File: src/rtl/hr_xfer_fifo.sv
// Per-port transfer buffer between a hierarchical-ring bridge and its ring: circular FIFO
// with occupancy, sticky error flags and optional stats (enable with HR_XFER_FIFO_STATS_EN).
module hr_xfer_fifo #(
   parameter int DATA_W       = 144,
   parameter int DEPTH        = 4,
   parameter int AW           = 2,
   parameter int BFULL_MARGIN = 0
) (
   input  logic              clk,
   input  logic              rst,
   input  logic              enQ_i,
   input  logic [DATA_W-1:0] FIFO_i,
   input  logic              deQ_i,
   output logic [DATA_W-1:0] FIFO_o,
   output logic              bfull_o,
   output logic [AW:0]       count_o,
   output logic              ovf_o,
   output logic              udf_o,
   output logic [AW:0]       peak_o,
   output logic [31:0]       flits_o
);

   localparam logic [AW:0] DEPTH_C = (AW+1)'(DEPTH);
   localparam int          THRESH  = DEPTH - BFULL_MARGIN;

   logic [DATA_W-1:0] mem [DEPTH];
   logic [AW-1:0]     rd_ptr, wr_ptr;
   logic [AW:0]       count, count_nxt;
   logic              pop_eff, push_acc;

   // A pop frees a slot in the same cycle, so a full FIFO can still accept a push alongside it.
   assign pop_eff  = deQ_i && (count != '0);
   assign push_acc = enQ_i && ((count < DEPTH_C) || pop_eff);

   always_comb begin
      count_nxt = count;
      if (push_acc && !pop_eff)
         count_nxt = count + (AW+1)'(1);
      else if (!push_acc && pop_eff)
         count_nxt = count - (AW+1)'(1);
   end

   always_ff @(posedge clk or negedge rst) begin
      if (!rst) begin
         rd_ptr <= '0;
         wr_ptr <= '0;
         count  <= '0;
         ovf_o  <= 1'b0;
         udf_o  <= 1'b0;
      end else begin
         if (push_acc) wr_ptr <= wr_ptr + AW'(1);
         if (pop_eff)  rd_ptr <= rd_ptr + AW'(1);
         count <= count_nxt;
         if (enQ_i && !push_acc)       ovf_o <= 1'b1;
         if (deQ_i && (count == '0))   udf_o <= 1'b1;
      end
   end

   always_ff @(posedge clk) begin
      if (push_acc) mem[wr_ptr] <= FIFO_i;
   end

   // Zero head means idle to the bridge; no bypass, so a push shows up one cycle later.
   assign FIFO_o  = (count == '0) ? '0 : mem[rd_ptr];
   assign bfull_o = (int'(count) >= THRESH);
   assign count_o = count;

`ifdef HR_XFER_FIFO_STATS_EN
   logic [AW:0] peak;
   logic [31:0] flits;

   always_ff @(posedge clk or negedge rst) begin
      if (!rst) begin
         peak  <= '0;
         flits <= '0;
      end else begin
         if (count_nxt > peak) peak <= count_nxt;
         if (push_acc && (flits != 32'hFFFF_FFFF)) flits <= flits + 32'd1;
      end
   end

   assign peak_o  = peak;
   assign flits_o = flits;
`else
   assign peak_o  = '0;
   assign flits_o = '0;
`endif

endmodule
File: config.mk
export PLATFORM = ihp-sg13g2
export DESIGN_NAME = hr_xfer_fifo
export DESIGN_NICKNAME = d
export VERILOG_FILES = /design/src/rtl/hr_xfer_fifo.sv
export SDC_FILE = /design/constraint.sdc
export NUM_CORES = 1
export LEC_CHECK = 0
export BUFFER_PORTS_ARGS = -buffer_cell sg13g2_buf_1
export CORE_ASPECT_RATIO = 0.5
export CORE_MARGIN = 20
export CORE_UTILIZATION = 52
export DETAILED_ROUTE_END_ITERATION = 8
export PLACE_DENSITY = 0.81
export RECOVER_POWER = 50
export SKIP_LAST_GASP = 1
export SYNTH_ARGS = -nofsm -noshare
export SYNTH_HDL_FRONTEND = slang
export SYNTH_SLANG_ARGS = --single-unit
File: constraint.sdc
create_clock -name clk -period 1.1 [get_ports clk]
set_input_delay 0.11 -clock clk [delete_from_list [all_inputs] [get_ports clk]]
set_output_delay 0.11 -clock clk [all_outputs]
set_load 0.05 [all_outputs]
# --- Word level (Yosys, flattened, before mapping) ---
# Memory sizes are Yosys's and may differ from the RTL's.
# Index checks and enable logic that the tools add are counted.
classes:
  add_sub_neg: 4
  order_cmp: 2
  n_mux: 5
  reduce_logical: 12
op_table:
  columns: ["cell", "n"]
  rows:
  - ["$mux 144", 1]
  - ["$logic_and 1x1->1", 6]
  - ["$mux 3", 2]
  - ["$add 2x1->2 const B", 2]
  - ["$add 3x1->3 const B", 1]
  - ["$ge 3x3->1 const B", 1]
  - ["$logic_not 3->1", 1]
  - ["$lt 3x3->1 const B", 1]
  - ["$reduce_bool 3->1", 1]
  - ["$sub 3x1->3 const B", 1]
  - ["$logic_not 1->1", 2]
  - ["$mux 1", 2]
  - ["$reduce_bool 2->1", 1]
  - ["$logic_or 1x1->1", 1]
word_totals:
  regBits: 9
  ram_bits: 576
  input_bits: 148
  output_inout_bits: 185
  memories: 1
mem_list:
  columns: ["name", "words", "word_bits", "read_ports", "rd_clocked_by_memory_dff", "wr", "line", "text"]
  rows:
  - ["mem", 4, 144, 1, 0, 1, "26", "logic [DATA_W-1:0] mem [DEPTH];"]

# --- Longest topological paths before layout ---
# Gate-level depths: netlist of run 1.
logic_depth:
  word_depth: 8
  mapped_depth: 8
  depth_no_buf: 4

# --- Least setup slack after synthesis of run 1 ---
# No wires, ideal clock.
synth_timing:
  path_type: "register to register"
  startpoint: "register count[2], in the netlist count_o[2]"
  endpoint: "memory mem[1][10]"
  setup_time_ns: 0.122
  t_arrival_ns: 1.174
  setup_slack_ns: -0.196
  path_stages_with_launch: 9
  period_less_slack_ns: 1.296
  cell_sequence: "dfrbpq_1 buf_4 nand2b_2 buf_8 nand3_1 nor2_2 buf_16 buf_16 mux2_1"
synth_via:
  elab_chain_len: 6
synth_rtl:
  columns: ["item", "line", "text"]
  rows:
  - ["start, declared", "28", "logic [AW:0] count, count_nxt;"]
  - ["start signal, assigned", "53", "count <= count_nxt;"]
  - ["parallel branches: the longest is 2 deep, another holds $lt 3x3->1", null, null]
  - ["$logic_or 1x1->1 (*)", "33", "assign push_acc = enQ_i && ((count < DEPTH_C) || pop_eff);"]
  - ["$logic_and 1x1->1 (*)", "33", null]
  - ["$mux 1 (*)", "60", "if (push_acc) mem[wr_ptr] <= FIFO_i;"]
  - ["$mux 1 (implied by the code) (*)", "60", null]
  - ["end, declared", "26", null]
# Mark *: on every way between the ends.

# --- Worst setup path in the final report of run 1 ---
layout_timing:
  startpoint: "register rd_ptr[0]"
  endpoint: "output FIFO_o[65]"
layout_via:
  elab_chain_len: 2
layout_rtl:
  columns: ["item", "line", "text"]
  rows:
  - ["start, declared", "27", "logic [AW-1:0] rd_ptr, wr_ptr;"]
  - ["start signal, assigned", "52", "if (pop_eff) rd_ptr <= rd_ptr + AW'(1);"]
  - ["$mem_v2 4x144", null, null]
  - ["$mux 144", "64", "assign FIFO_o = (count == '0) ? '0 : mem[rd_ptr];"]
  - ["end, declared", "14", "output logic [DATA_W-1:0] FIFO_o,"]
# Every way passes these cells.

==> impl_results.md, run 1 <==
* Top fanout value on the critical path at 8
* Sequential group share of total power at 38.3%
* Top-count cell post-synth: dfrbpq_1
* Sw Pwr at ~34000 uW
* Maximum number of pins on one net before global-route repair at 17
* Reg2Reg Capture Point: mem[0][64]
* Final Setup Violations at ~700
* Worst-case register-to-register setup slack at -260 ps
* Ratio of final minimum period to clock period at 134.5%
* Cell type of the slowest stage on the worst timing path: mux4_1
* Switching part of the total power at between 20 and 30%
* Sort of element at the end of the critical path: output pin
* Setup repair after global routing missed its margin: true
* Most numerous cell on the critical path: buf_8
* Status: complete, but fails checks
* Worst Setup Start Kind: flop
* Relative slew slack at around 90%
* Antenna violations before repair at 0
* Worst ir drop on vdd at a little under 40 mV
* Pint at 90930 uW
* Floorplan die area at about 0.12 sq mm
* Synthesis-stage register bit count at a little under 600
* Post-detailed-route count of antenna-violating nets at 0
* Routability Congestion at 0.4894
* Core Box Area at between 0.09 and 0.1 sq mm
* Worst-case setup slack after placement at -125.1 ps
* Clock buffer depth at 3
* Clk slew on worst S/H paths at 20 ps
* Horizontal extent of the die at around 470 um
* Number of global-route vias before repair at 18520
* Initial cell density of the core at a little over half
* Final worst setup slack at -379.7 ps
* Final Hold Violating Endpoints at 0
* CTS sink count at 585
* Die Y at approximately 260 um
* Worst Tran Pin Value at 253.6 ps
* Crit-path cells: buf_8, buf_8, buf_8, mux4_1, nor2b_2, buf_8
* Top post-synthesis cells by area: dfrbpq_1 (59%), mux2_1 (21%), mux4_1 (11%), nor2b_1 (2.7%), buf_16 (1.7%)
* DRC violation total after the first TritonRoute iteration at ~1100
* TritonCTS clock tree: done
* Number of placed I/O pins at ~330
* Net count reported at finish at 3094
* Area growth from synthesis to final layout at 45.59%
* Synthesized area at ~0.049 sq mm
* Share of the yosys chip area belonging to registers at 58.53%
* Max Fclk at about 680 MHz
* Sum of negative setup slack at -147380 ps
* Library cell used as clock root buffer: buf_16
* # rows at 56
* Start point of the critical path: rd_ptr[0]
* Data required time at the worst endpoint at around 990 ps
* Most used standard cells in the synthesized netlist: dfrbpq_1 (585), mux2_1 (577), nor2b_1 (147)
* Post-layout min period at 1480 ps
* Failing checks: max-fanout violations, negative setup slack
* Synth top area share at 58.53%
* I/O Buffers at 297
* Number of buffers added by the clock tree synthesis step at roughly 90
* Worst setup path end: FIFO_o[65]
* Total number of vias at approximately 18000
* Cell type contributing the most total cell area after synthesis: dfrbpq_1
* Post-DP HPWL at roughly 68000 um
* Routed length per instance at roughly 37 um
* Power per unit of standard cell area at 1755 mW/mm^2
* Most used DFF post-synth: dfrbpq_1
* Total length of routed wires at ~110000 um
* Worst stage delay on the critical path at 280 ps
* Global-route total usage across every layer at roughly a tenth
* Syn. warnings at 1
* Start of the worst register-to-register path: count_o[2]
* Tightest Hold Check Type: primary input to flop
* Max-fanout violation count at 1
* Number of iterations in the first detailed-routing pass at 4
* Final Core Density at between 70% and 80%
* Maxcap violations at 0
* Crit Path Category: flop to output pin
* Clock network fraction of design power at 15.7%
* Total global routing overflow at 0
* Clk_skew at 13.82 ps
* Antenna cell count at 0
* Vias/cell at just over 6
* TAP cells at 0
* Standby leakage power at 2.189 uW
* Wire length of the first global-routing pass at about 140000 um
* Final Slew Violations at 0
* Instance count of the mapped netlist at roughly 1700
* Fraction of Metal4 tracks used by global routing at 0.06584%
* Average instance area after synthesis at just under 30 sq um
* Post-synthesis cell type count at 30
* R2R cell count at 8
* Global route hottest layer: Metal2
* Metal2 GRT Util at between 20% and 30%
* Proportion of layout cells with a drive suffix above 1 at around 21%
* H-tree levels at 4
* Post-route DRC at 0
* Metal3 track demand over resource in global routing at between 10 and 15%
* Combinational share of power at between 40% and 50%
* Arrival @ worst endpoint at 1370 ps
* Clk Latency, worst-skew pair at 330 ps
flip-flops by register name, summed over array words and instances (netlist names):
name	count
count_o	3
mem	576
rd_ptr	2
udf_o	1
ovf_o	1
wr_ptr	2
cell type report:
class,count,area [sq um]
fillers,2763,20460
multi-input cells,900,18150
tie cells,611,4434
repair buffers,753,15570
flip-flops and latches,585,28660
inverters,4,21.77
clock inverters,1,5.443
clock buffers,98,4445
worst max-delay path: cells and delay by family, from the launching register on:
family	cells	cell delay, ps
buffers and inverters	4	430
muxes	1	280
and+or+nand+nor	1	120
DFF	1	200
worst min-delay path by stage:
| stage | start | endpoint | slack (ps) | depth (start not counted) |
|---|---|---|---|---|
| floorplan | rst | ovf_o | 210 | 0 |
| global placement | ovf_o | ovf_o | 270 | 1 |
| detailed placement | ovf_o | ovf_o | 280 | 1 |
| CTS | FIFO_i[75] | mem[0][75] | 1 | 2 |
| global route | FIFO_i[75] | mem[3][75] | 30 | 2 |
| finish | FIFO_i[75] | mem[3][75] | 80 | 2 |
what timing repair did:
action | in CTS | in global routing
hold buffers | 144 | 0
pin swaps | 4 | 3
gates resized for setup | 87 | 194
endpoints found under the setup margin | 341 | 638
setup buffers | 19 | 57
hold endpoints to repair | 553 | 0
kinds of logic after synthesis:
group                  share of synthesized area [%]
multiplexers                                   32.59
flip-flops                                     58.53
AND/OR/NAND/NOR                                3.087
buffers and inverters                          5.436
AO/OA/AOI/OAI                                 0.2148
XOR/XNOR                                      0.1186
other                                        0.02964
cell usage in the layout (no fill, tap or decap), types with 3 or more instances in the layout:
cell type,synthesis,layout
dfrbpq_1,585,582
mux2_1,577,577
tiehi,1,576
buf_16,18,229
buf_8,31,226
buf_1,48,223
mux4_1,144,144
nor2b_2,0,144
dlygate4sd3_1,0,144
tielo,1,35
buf_2,34,18
buf_4,30,11
inv_1,4,5
nand2b_1,3,4
nor2_1,4,4
a21oi_1,4,4
xnor2_1,3,3
nor2b_1,147,3
dfrbpq_2,0,3
layer usage:
layer   vias to the layer above  routed length, um
Metal3                      497              40230
Metal5                        -                 49
Metal1                     8629                  -
Metal2                     8701              64420
Metal4                        6               4105
per-stage QoR:
| step | instance area (sq um) | power, uW | hold WS [ps] | cells |
|---|---|---|---|---|
| final | 71290 | 125100 | 82.36 | 2952 |
| after global routing | 71290 | 128900 | 27.12 | 2952 |
| after CTS | 68200 | 120700 | 1.439 | 2902 |
| after detailed placement | 60390 | 99520 | 275.3 | 2641 |
| after global placement | 60390 | 98530 | 271.2 | 2641 |
| after floorplan | 54420 | 79320 | 207.0 | 2261 |
power by group through the flow:
| stage | registers (uW) | logic, uW | clock network [uW] |
|---|---|---|---|
| 2_1_floorplan | 46100 | 33300 | 0 |
| 3_3_place_gp | 47200 | 51300 | 0 |
| 3_5_place_dp | 47600 | 51900 | 0 |
| 4_1_cts | 47400 | 53800 | 19500 |
| 5_1_grt | 48700 | 59700 | 20500 |
| 6_report | 48000 | 57500 | 19600 |
Power figures use the tool's default switching activity.
==> inputs of run 2 (changes only) <==
--- a/config.mk
+++ b/config.mk
@@ -6,11 +6,13 @@
 export NUM_CORES = 1
 export LEC_CHECK = 0
 export BUFFER_PORTS_ARGS = -buffer_cell sg13g2_buf_1
+export CELL_PAD_IN_SITES_DETAIL_PLACEMENT = 2
+export CELL_PAD_IN_SITES_GLOBAL_PLACEMENT = 2
 export CORE_ASPECT_RATIO = 0.5
 export CORE_MARGIN = 20
-export CORE_UTILIZATION = 52
+export CORE_UTILIZATION = 40
 export DETAILED_ROUTE_END_ITERATION = 8
-export PLACE_DENSITY = 0.81
+export PLACE_DENSITY = 0.8
 export RECOVER_POWER = 50
 export SKIP_LAST_GASP = 1
 export SYNTH_ARGS = -nofsm -noshare
==> run 2 against run 1 <==
  * The run still ends with max-fanout violations, negative setup slack unresolved
  * Combinational power rose by 0.7%
  * Register-to-register slack improved by 50 ps
  * Sequential share of layout area barely moved
  * Global-route usage fell by 1.4 points
  * Clock skew fell by 6.0 ps
  * Non-clock buffer count fell by 14
  * First-iteration DRC count fell by 38%
  * Worst setup slack improved by 9.1 ps
  * Final area barely moved
  * Total power rose by 0.38%
==> impl_results.md, run 2 (synthesis results as in run 1) <==
* Crit Path Category: flop to output pin
* Number of global-route vias before repair at 19319 (+4.3%)
* Start point of the critical path: rd_ptr[0]
* Global-route total usage across every layer at 8.687% (-1.4 points)
* Start of the worst register-to-register path: count_o[2]
* Number of buffers added by the clock tree synthesis step at 91 (unchanged)
* Relative slew slack at 87.11% (-2.8 points)
* Post-route DRC at 0 (unchanged)
* Worst-case register-to-register setup slack at -210 ps (+50 ps)
* Cell area after placement at 0.06033 sq mm (-0.11%)
* Library cell used as clock root buffer: buf_16
* Initial cell density of the core at 40.94% (-12 points)
* Die Y at 287.4 um (+12%)
* Clk_skew at 7.796 ps (-6.020 ps)
* Routability Congestion at 0.5039 (+3.0%)
* Total number of vias at 16849 (-5.5%)
* Register name with the most flops: mem
* Worst Tran Pin Value at 323.1 ps (+69.50 ps)
* Clk Latency, worst-skew pair at 330 ps (about the same)
* TAP cells at 0 (unchanged)
* Number of placed instances, taps included at 2629 (-0.45%)
* Crit-path cells: buf_16, buf_2, buf_8, mux4_1, nor2b_2, buf_8
* Footprint of the multi-input gates at 0.01816 sq mm (about the same)
* Post-detailed-route count of antenna-violating nets at 0 (unchanged)
* Wire length of the first global-routing pass at 157100 um (+8.9%)
* Power consumption at 125600 uW (+0.38%)
* Standby leakage power at 3.795 uW (+73%)
* Commonest non-fill, non-tap cell in the layout: dfrbpq_1
* Clock buffer depth at 3 (unchanged)
* Final Setup Violations at 721 (unchanged)
* Sum of negative setup slack at -124350 ps (+23030 ps)
* Tightest Hold Check Type: primary input to flop
* Fill cell instance count of the final layout at 5859 (+110%)
* Core Box Area at 0.1196 sq mm (+30%)
* Ratio of final minimum period to clock period at 133.7% (-0.83 points)
* Power per unit of standard cell area at 1760 mW/mm^2 (+0.32%)
* DRC violation total after the first TritonRoute iteration at 691 (-38%)
* Max-fanout violation count at 1 (unchanged)
* I/O Buffers at 297 (unchanged)
* Antenna cell count at 0 (unchanged)
* Final Hold Violating Endpoints at 0 (unchanged)
* Top Family by Delay on Critical Path: buffers and inverters
* Final Slew Violations at 0 (unchanged)
* R2R cell count at 9 (+1)
* FF/Latch Area at 0.02867 sq mm (about the same)
* Area growth from synthesis to final layout at 45.69% (about the same)
* H-tree levels at 4 (unchanged)
* Crit. path cell count at 6 (unchanged)
* Worst-case setup slack after placement at -199.2 ps (-74.15 ps)
* Status: complete, but fails checks
* Reg2Reg Capture Point: mem[1][136]
* Post-DP HPWL at 74340 um (+8.9%)
* Amount of wire on Metal4 after detailed routing at 452 um (-89%)
* Final worst setup slack at -370.6 ps (+9.145 ps)
* Maxcap violations at 0 (unchanged)
* Arrival @ worst endpoint at 1360 ps (about the same)
* Worst ir drop on vdd at 43.45 mV (+13%)
* Most numerous cell on the critical path: buf_8
* Net count reported at finish at 3080 (-0.45%)
* Worst Setup Start Kind: flop
* Data required time at the worst endpoint at 990 ps (about the same)
* Post-layout min period at 1471 ps (-9.145 ps)
* Total length of routed wires at 116100 um (+6.7%)
* Routed Metal2 length at 73120 um (+13%)
* Clk slew on worst S/H paths at 30 ps (about the same)
* Setup repair after global routing missed its margin: true
* Max Fclk at 680.0 MHz (+0.62%)
* Worst setup path end: FIFO_o[89]
* Horizontal extent of the die at 534.8 um (+13%)
* Number of iterations in the first detailed-routing pass at 4 (unchanged)
* Maximum number of pins on one net before global-route repair at 17 (unchanged)
* Vias/cell at 5.735 (-5.1%)
* Routed length per instance at 39.52 um (+7.2%)
* TritonCTS clock tree: done
* Worst stage delay on the critical path at 250 ps (-30 ps)
* Most frequent cells in the layout: dfrbpq_1 (579), mux2_1 (577), tiehi (576)
* Cell type of the slowest stage on the worst timing path: mux4_1
* Total global routing overflow at 0 (unchanged)
* # rows at 64 (+14%)
* Critical path buffer and inverter count at 4 (unchanged)
* Post-Layout Inst Area at 0.07134 sq mm (about the same)
* Sort of element at the end of the critical path: output pin
* Detailed-routed wire length on Metal3 at 42550 um (+5.8%)
* Proportion of layout cells with a drive suffix above 1 at 21.75% (+0.27 points)
* Final standard cell count with taps included and fillers excluded at 2938 (-0.47%)
* Antenna violations before repair at 0 (unchanged)
* Top fanout value on the critical path at 8 (unchanged)
* Failing checks: max-fanout violations, negative setup slack
* Floorplan die area at 0.1537 sq mm (+26%)
* CTS sink count at 585 (unchanged)
* Number of flip-flops in the largest register at 576 (unchanged)
* Number of placed I/O pins at 333 (unchanged)
[run 2: cell types whose count changed in the layout (fill, tap and decap cells not counted), sizes merged]
| cell | delta |
|---|---|
| dlygate4sd3 | -3 |
| buf | -11 |
[run 2: area by class of cell]
type,instances,area share (%)
clock inverters,1,0.007630
flip-flops and latches,585,40.19
multi-input cells,900,25.46
tie cells,611,6.216
inverters,4,0.03052
clock buffers,98,6.232
repair buffers,739,21.87
[run 2: power breakdown]
part | internal (uW) | total [uW] | switching (uW)
sequential | 43600 | 47900 | 4340
combinational | 34700 | 57900 | 23300
clock | 12900 | 19700 | 6770
[run 2: how the worst min path moves through the flow]
| stage | endpoint | from | slack [ps] | depth (start not counted) |
|---|---|---|---|---|
| after floorplan | ovf_o | rst | 210 | 0 |
| after global routing | mem[1][19] | FIFO_i[19] | -2 | 2 |
| after CTS | mem[1][23] | FIFO_i[23] | 0.2 | 2 |
| final | mem[3][27] | FIFO_i[27] | 70 | 2 |
| after detailed placement | udf_o | udf_o | 290 | 1 |
| after global placement | udf_o | udf_o | 280 | 1 |
[run 2: what timing repair did]
action,4_1_cts,5_1_grt
hold buffers,141,0
pin swaps,5,3
setup buffers,19,55
resized for setup,67,215
endpoints found under the setup margin,370,637
endpoints found under the hold margin,541,0
[run 2: worst reg2reg max path, stage delays in order (launching register included)]
cell,delay (ps)
dfrbpq_1,190
buf_1,100
nand2b_2,60
nand3_1,140
nor2_2,160
buf_2,120
buf_8,80
buf_16,90
buf_8,90
mux2_1,170
[run 2: metal layers]
| layer | GRT usage (%) | vias to the layer above | part of all wire, % |
|---|---|---|---|
| Metal4 | 0 | 0 | 0.39 |
| Metal5 | 0 | - | 0 |
| Metal3 | 12.43 | 75 | 37 |
| Metal1 | - | 8602 | - |
| Metal2 | 23.56 | 8172 | 63 |
[run 2: metrics by stage]
step           hold slack [ps]  util [%]
6_report                 68.79     59.64
5_1_grt                 -2.437     59.64
4_1_cts                 0.1715     56.84
3_5_place_dp             287.2     50.44
3_3_place_gp             276.0     50.43
2_1_floorplan            207.0         -
==> inputs of run 3 (changes only) <==
--- a/config.mk
+++ b/config.mk
@@ -5,12 +5,13 @@
 export SDC_FILE = /design/constraint.sdc
 export NUM_CORES = 1
 export LEC_CHECK = 0
+export ABC_AREA = 1
 export BUFFER_PORTS_ARGS = -buffer_cell sg13g2_buf_1
 export CELL_PAD_IN_SITES_DETAIL_PLACEMENT = 2
 export CELL_PAD_IN_SITES_GLOBAL_PLACEMENT = 2
 export CORE_ASPECT_RATIO = 0.5
 export CORE_MARGIN = 20
-export CORE_UTILIZATION = 40
+export CORE_UTILIZATION = 35
 export DETAILED_ROUTE_END_ITERATION = 8
 export PLACE_DENSITY = 0.8
 export RECOVER_POWER = 50
==> run 3 against run 2 <==
  * The flow still finishes with violations (max-fanout violations, negative setup slack)
  * Via count increased by 70%
  * Flip-flop and latch count unchanged
  * Worst setup slack got worse by 100 ps
  * Cell count increased by 59%
  * Sequential share of layout area decreased by 4.3 points
  * Sequential power decreased by 4%
  * Combinational power increased by 13%
  * Clock-buffer cell count unchanged
  * Largest power group unchanged
==> impl_results.md, run 3 <==
* Sum of negative setup slack at -180940 ps (-56600 ps)
* Number of flip-flops in the largest register at 576 (unchanged)
* Number of iterations in the first detailed-routing pass at 5 (+1)
* Sort of element at the end of the critical path: flop
* TAP cells at 0 (unchanged)
* Synth top area share at 55.14% (-3.4 points)
* Share of the yosys chip area belonging to registers at 55.14% (-3.4 points)
* Routed Metal2 length at 114100 um (+56%)
* Combinational share of power at 49.6% (+3.5 points)
* WHS Endpoint: mem[3][60]
* Area growth from synthesis to final layout at 53.86%
* Final Setup Violations at 723 (+0.28%)
* Instance count of the mapped netlist at 3215 (+95%)
* Clk_skew at 18.89 ps (+11.10 ps)
* Max-fanout violation count at 1 (unchanged)
* Core Box Area at 0.1462 sq mm (+22%)
* Number of placed I/O pins at 333 (unchanged)
* Fill cell instance count of the final layout at 8470 (+45%)
* Initial cell density of the core at 35.55% (-5.4 points)
* Arrival @ worst endpoint at 1740 ps (+380 ps)
* Post-Layout Inst Area at 0.07996 sq mm (+12%)
* DRC violation total after the first TritonRoute iteration at 1833 (+170%)
* Total length of routed wires at 182600 um (+57%)
* Top-count cell post-synth: o21ai_1
* Worst Tran Pin Value at 331.5 ps (+8.425 ps)
* H-tree levels at 4 (unchanged)
* Worst ir drop on vdd at 37.46 mV (-14%)
* Proportion of layout cells with a drive suffix above 1 at 22.96% (+1.2 points)
* Register name with the most flops: mem
* Most used standard cells in the synthesized netlist: o21ai_1 (722), dfrbpq_1 (585), nand2_1 (582)
* Global-route total usage across every layer at 10.58% (+1.9 points)
* Ratio of final minimum period to clock period at 142.7% (+9.0 points)
* TritonCTS clock tree: done
* Antenna violations before repair at 0 (unchanged)
* Failing checks: max-fanout violations, negative setup slack
* # rows at 71 (+11%)
* Horizontal extent of the die at 585.0 um (+9.4%)
* Post-synthesis cell type count at 22 (-27%)
* Post-DP HPWL at 101700 um (+37%)
* Maximum number of pins on one net before global-route repair at 17 (unchanged)
* Total global routing overflow at 0 (unchanged)
* Data required time at the worst endpoint at 1270 ps (+280 ps)
* Final Hold Violating Endpoints at 0 (unchanged)
* Vias/cell at 6.144 (+7.1%)
* Syn. warnings at 1 (unchanged)
* I/O Buffers at 297 (unchanged)
* Cell type contributing the most total cell area after synthesis: dfrbpq_1
* Status: complete, but fails checks
* Tightest Hold Check Type: primary input to flop
* Synthesis-stage register bit count at 585 (unchanged)
* Crit Path Category: flop to flop
* Most used DFF post-synth: dfrbpq_1
* Library cell used as clock root buffer: buf_16
* Final worst setup slack at -470.1 ps (-99.54 ps)
* CTS sink count at 585 (unchanged)
* Worst hold path cell count at 3 (+1)
* Total number of vias at 28687 (+70%)
* Wire length of the first global-routing pass at 228800 um (+46%)
* Antenna cell count at 0 (unchanged)
* Routability Congestion at 0.4726 (-6.2%)
* Number of global-route vias before repair at 28398 (+47%)
* Power per unit of standard cell area at 1652 mW/mm^2 (-6.2%)
* Hold Worst Slack at 57.05 ps (-11.74 ps)
* Final Core Density at 54.69% (-5.0 points)
* Synthesized area at 0.05197 sq mm (+6.1%)
* Final Slew Violations at 0 (unchanged)
* Min-delay src: FIFO_i[60]
* R2R cell count at 11 (+2)
* Switching part of the total power at 34.32% (+6.9 points)
* Post-layout min period at 1570 ps (+99.54 ps)
* Maxcap violations at 0 (unchanged)
* Clk slew on worst S/H paths at 30 ps (about the same)
* Top fanout value on the critical path at 8 (unchanged)
* Net count reported at finish at 4811 (+56%)
* Setup repair after global routing missed its margin: true
* Number of buffers added by the clock tree synthesis step at 91 (unchanged)
* Commonest non-fill, non-tap cell in the layout: o21ai_1
* Floorplan die area at 0.1828 sq mm (+19%)
* Clock network fraction of design power at 15.4% (-0.3 points)
* Sequential group share of total power at 35.0% (-3.2 points)
* Max Fclk at 636.9 MHz (-6.3%)
* Standby leakage power at 4.906 uW (+29%)
* Routed length per instance at 39.11 um (-1.1%)
* Sw Pwr at 45330 uW (+32%)
* Post-detailed-route count of antenna-violating nets at 0 (unchanged)
* Die Y at 312.5 um (+8.7%)
* Detailed-routed wire length on Metal3 at 61170 um (+44%)
* Clk Latency, worst-skew pair at 350 ps (+20 ps)
* Average instance area after synthesis at 16.17 sq um (-45%)
* Worst-case register-to-register setup slack at -470 ps (-260 ps)
* Amount of wire on Metal4 after detailed routing at 7314 um (+1500%)
* Worst Setup Start Kind: flop
* Top post-synthesis cells by area: dfrbpq_1 (55%), o21ai_1 (13%), nand2_1 (8.1%), nand2b_1 (5.0%), a21oi_1 (5.0%)
* Relative slew slack at 86.78% (-0.34 points)
* Post-route DRC at 0 (unchanged)
* Cell area after placement at 0.06454 sq mm (+7.0%)
* Most frequent cells in the layout: o21ai_1 (722), dfrbpq_1 (581), tiehi (576)
* Reg2Reg Capture Point: mem[0][21]
* Pint at 86750 uW (-4.9%)
* Clock buffer depth at 3 (unchanged)
* Power consumption at 132100 uW (+5.2%)
* Start of the worst register-to-register path: count_o[2]
[run 3: cell count changes after synthesis, moves of 284 or more]
cell,before,now
mux2_1,577,0
o21ai_1,2,722
nand2b_1,3,289
nand2_1,1,582
a21oi_1,4,288
inv_1,4,295
[run 3: power groups by stage]
stage	logic (uW)	clock network [uW]	registers, uW
2_1_floorplan	26800	0	44300
3_3_place_gp	48500	0	45000
3_5_place_dp	50000	0	45400
4_1_cts	55200	20000	45300
5_1_grt	68800	21300	46800
6_report	65500	20400	46200
[run 3: per-stage QoR]
| step | setup WS [ps] | instances |
|---|---|---|
| global route | -593.8 | 4669 |
| floorplan | -8.966 | 3824 |
| global placement | -168.8 | 4366 |
| CTS | -443.0 | 4598 |
| finish | -470.1 | 4669 |
| detailed placement | -377.9 | 4374 |
[run 3: worst max path at each step]
stage                        to  cells past startpoint       start
CTS                 FIFO_o[137]                      9   rd_ptr[0]
finish               mem[0][21]                     11  count_o[2]
detailed placement   FIFO_o[16]                      8   rd_ptr[1]
global placement    FIFO_o[106]                      8  count_o[2]
floorplan            FIFO_o[29]                      8   rd_ptr[0]
global route         FIFO_o[57]                      9   rd_ptr[0]
[run 3: cell type report]
class	count	area, sq um	area share [%]
flip-flops and latches	585	28670	35.85
repair buffers	1029	21580	26.98
multi-input cells	2048	19190	24.00
clock buffers	98	4445	5.559
tie cells	611	4434	5.545
inverters	297	1646	2.058
clock inverters	1	5.443	0.006807
[run 3: timing repair]
action                                 in CTS  in global routing
hold buffers                              111                  3
resized for setup                         309                592
endpoints found under the hold margin     395                  4
pin swaps                                 157                172
setup endpoints to repair                 667                699
setup buffers                              17                 81
[run 3: logic make-up after synthesis]
logic type	count (synthesis)	share of synthesized area, %
and+or+nand+nor	1032	15.99
xor gates and xnor gates	4	0.1117
other	2	0.02793
DFF	585	55.14
AOI/OAI and AO/OA	1012	17.68
buffers and inverters	580	11.05
[run 3: worst max-delay path, cell delays in order (launching register included)]
cell	delay (ps)
dfrbpq_1	210
inv_4	40
nor2_2	40
nor2_2	120
buf_2	130
nand3_1	200
buf_8	170
buf_16	100
buf_16	70
buf_16	70
buf_16	70
o21ai_1	170
[run 3: routing by layer]
| layer | global-route usage [%] | part of all wire [%] | up-vias |
|---|---|---|---|
| Metal1 | - | - | 13271 |
| Metal2 | 30.71 | 62 | 14566 |
| Metal3 | 13.30 | 34 | 848 |
| Metal4 | 0.1656 | 4.0 | 2 |
| Metal5 | 0 | 0.023 | - |
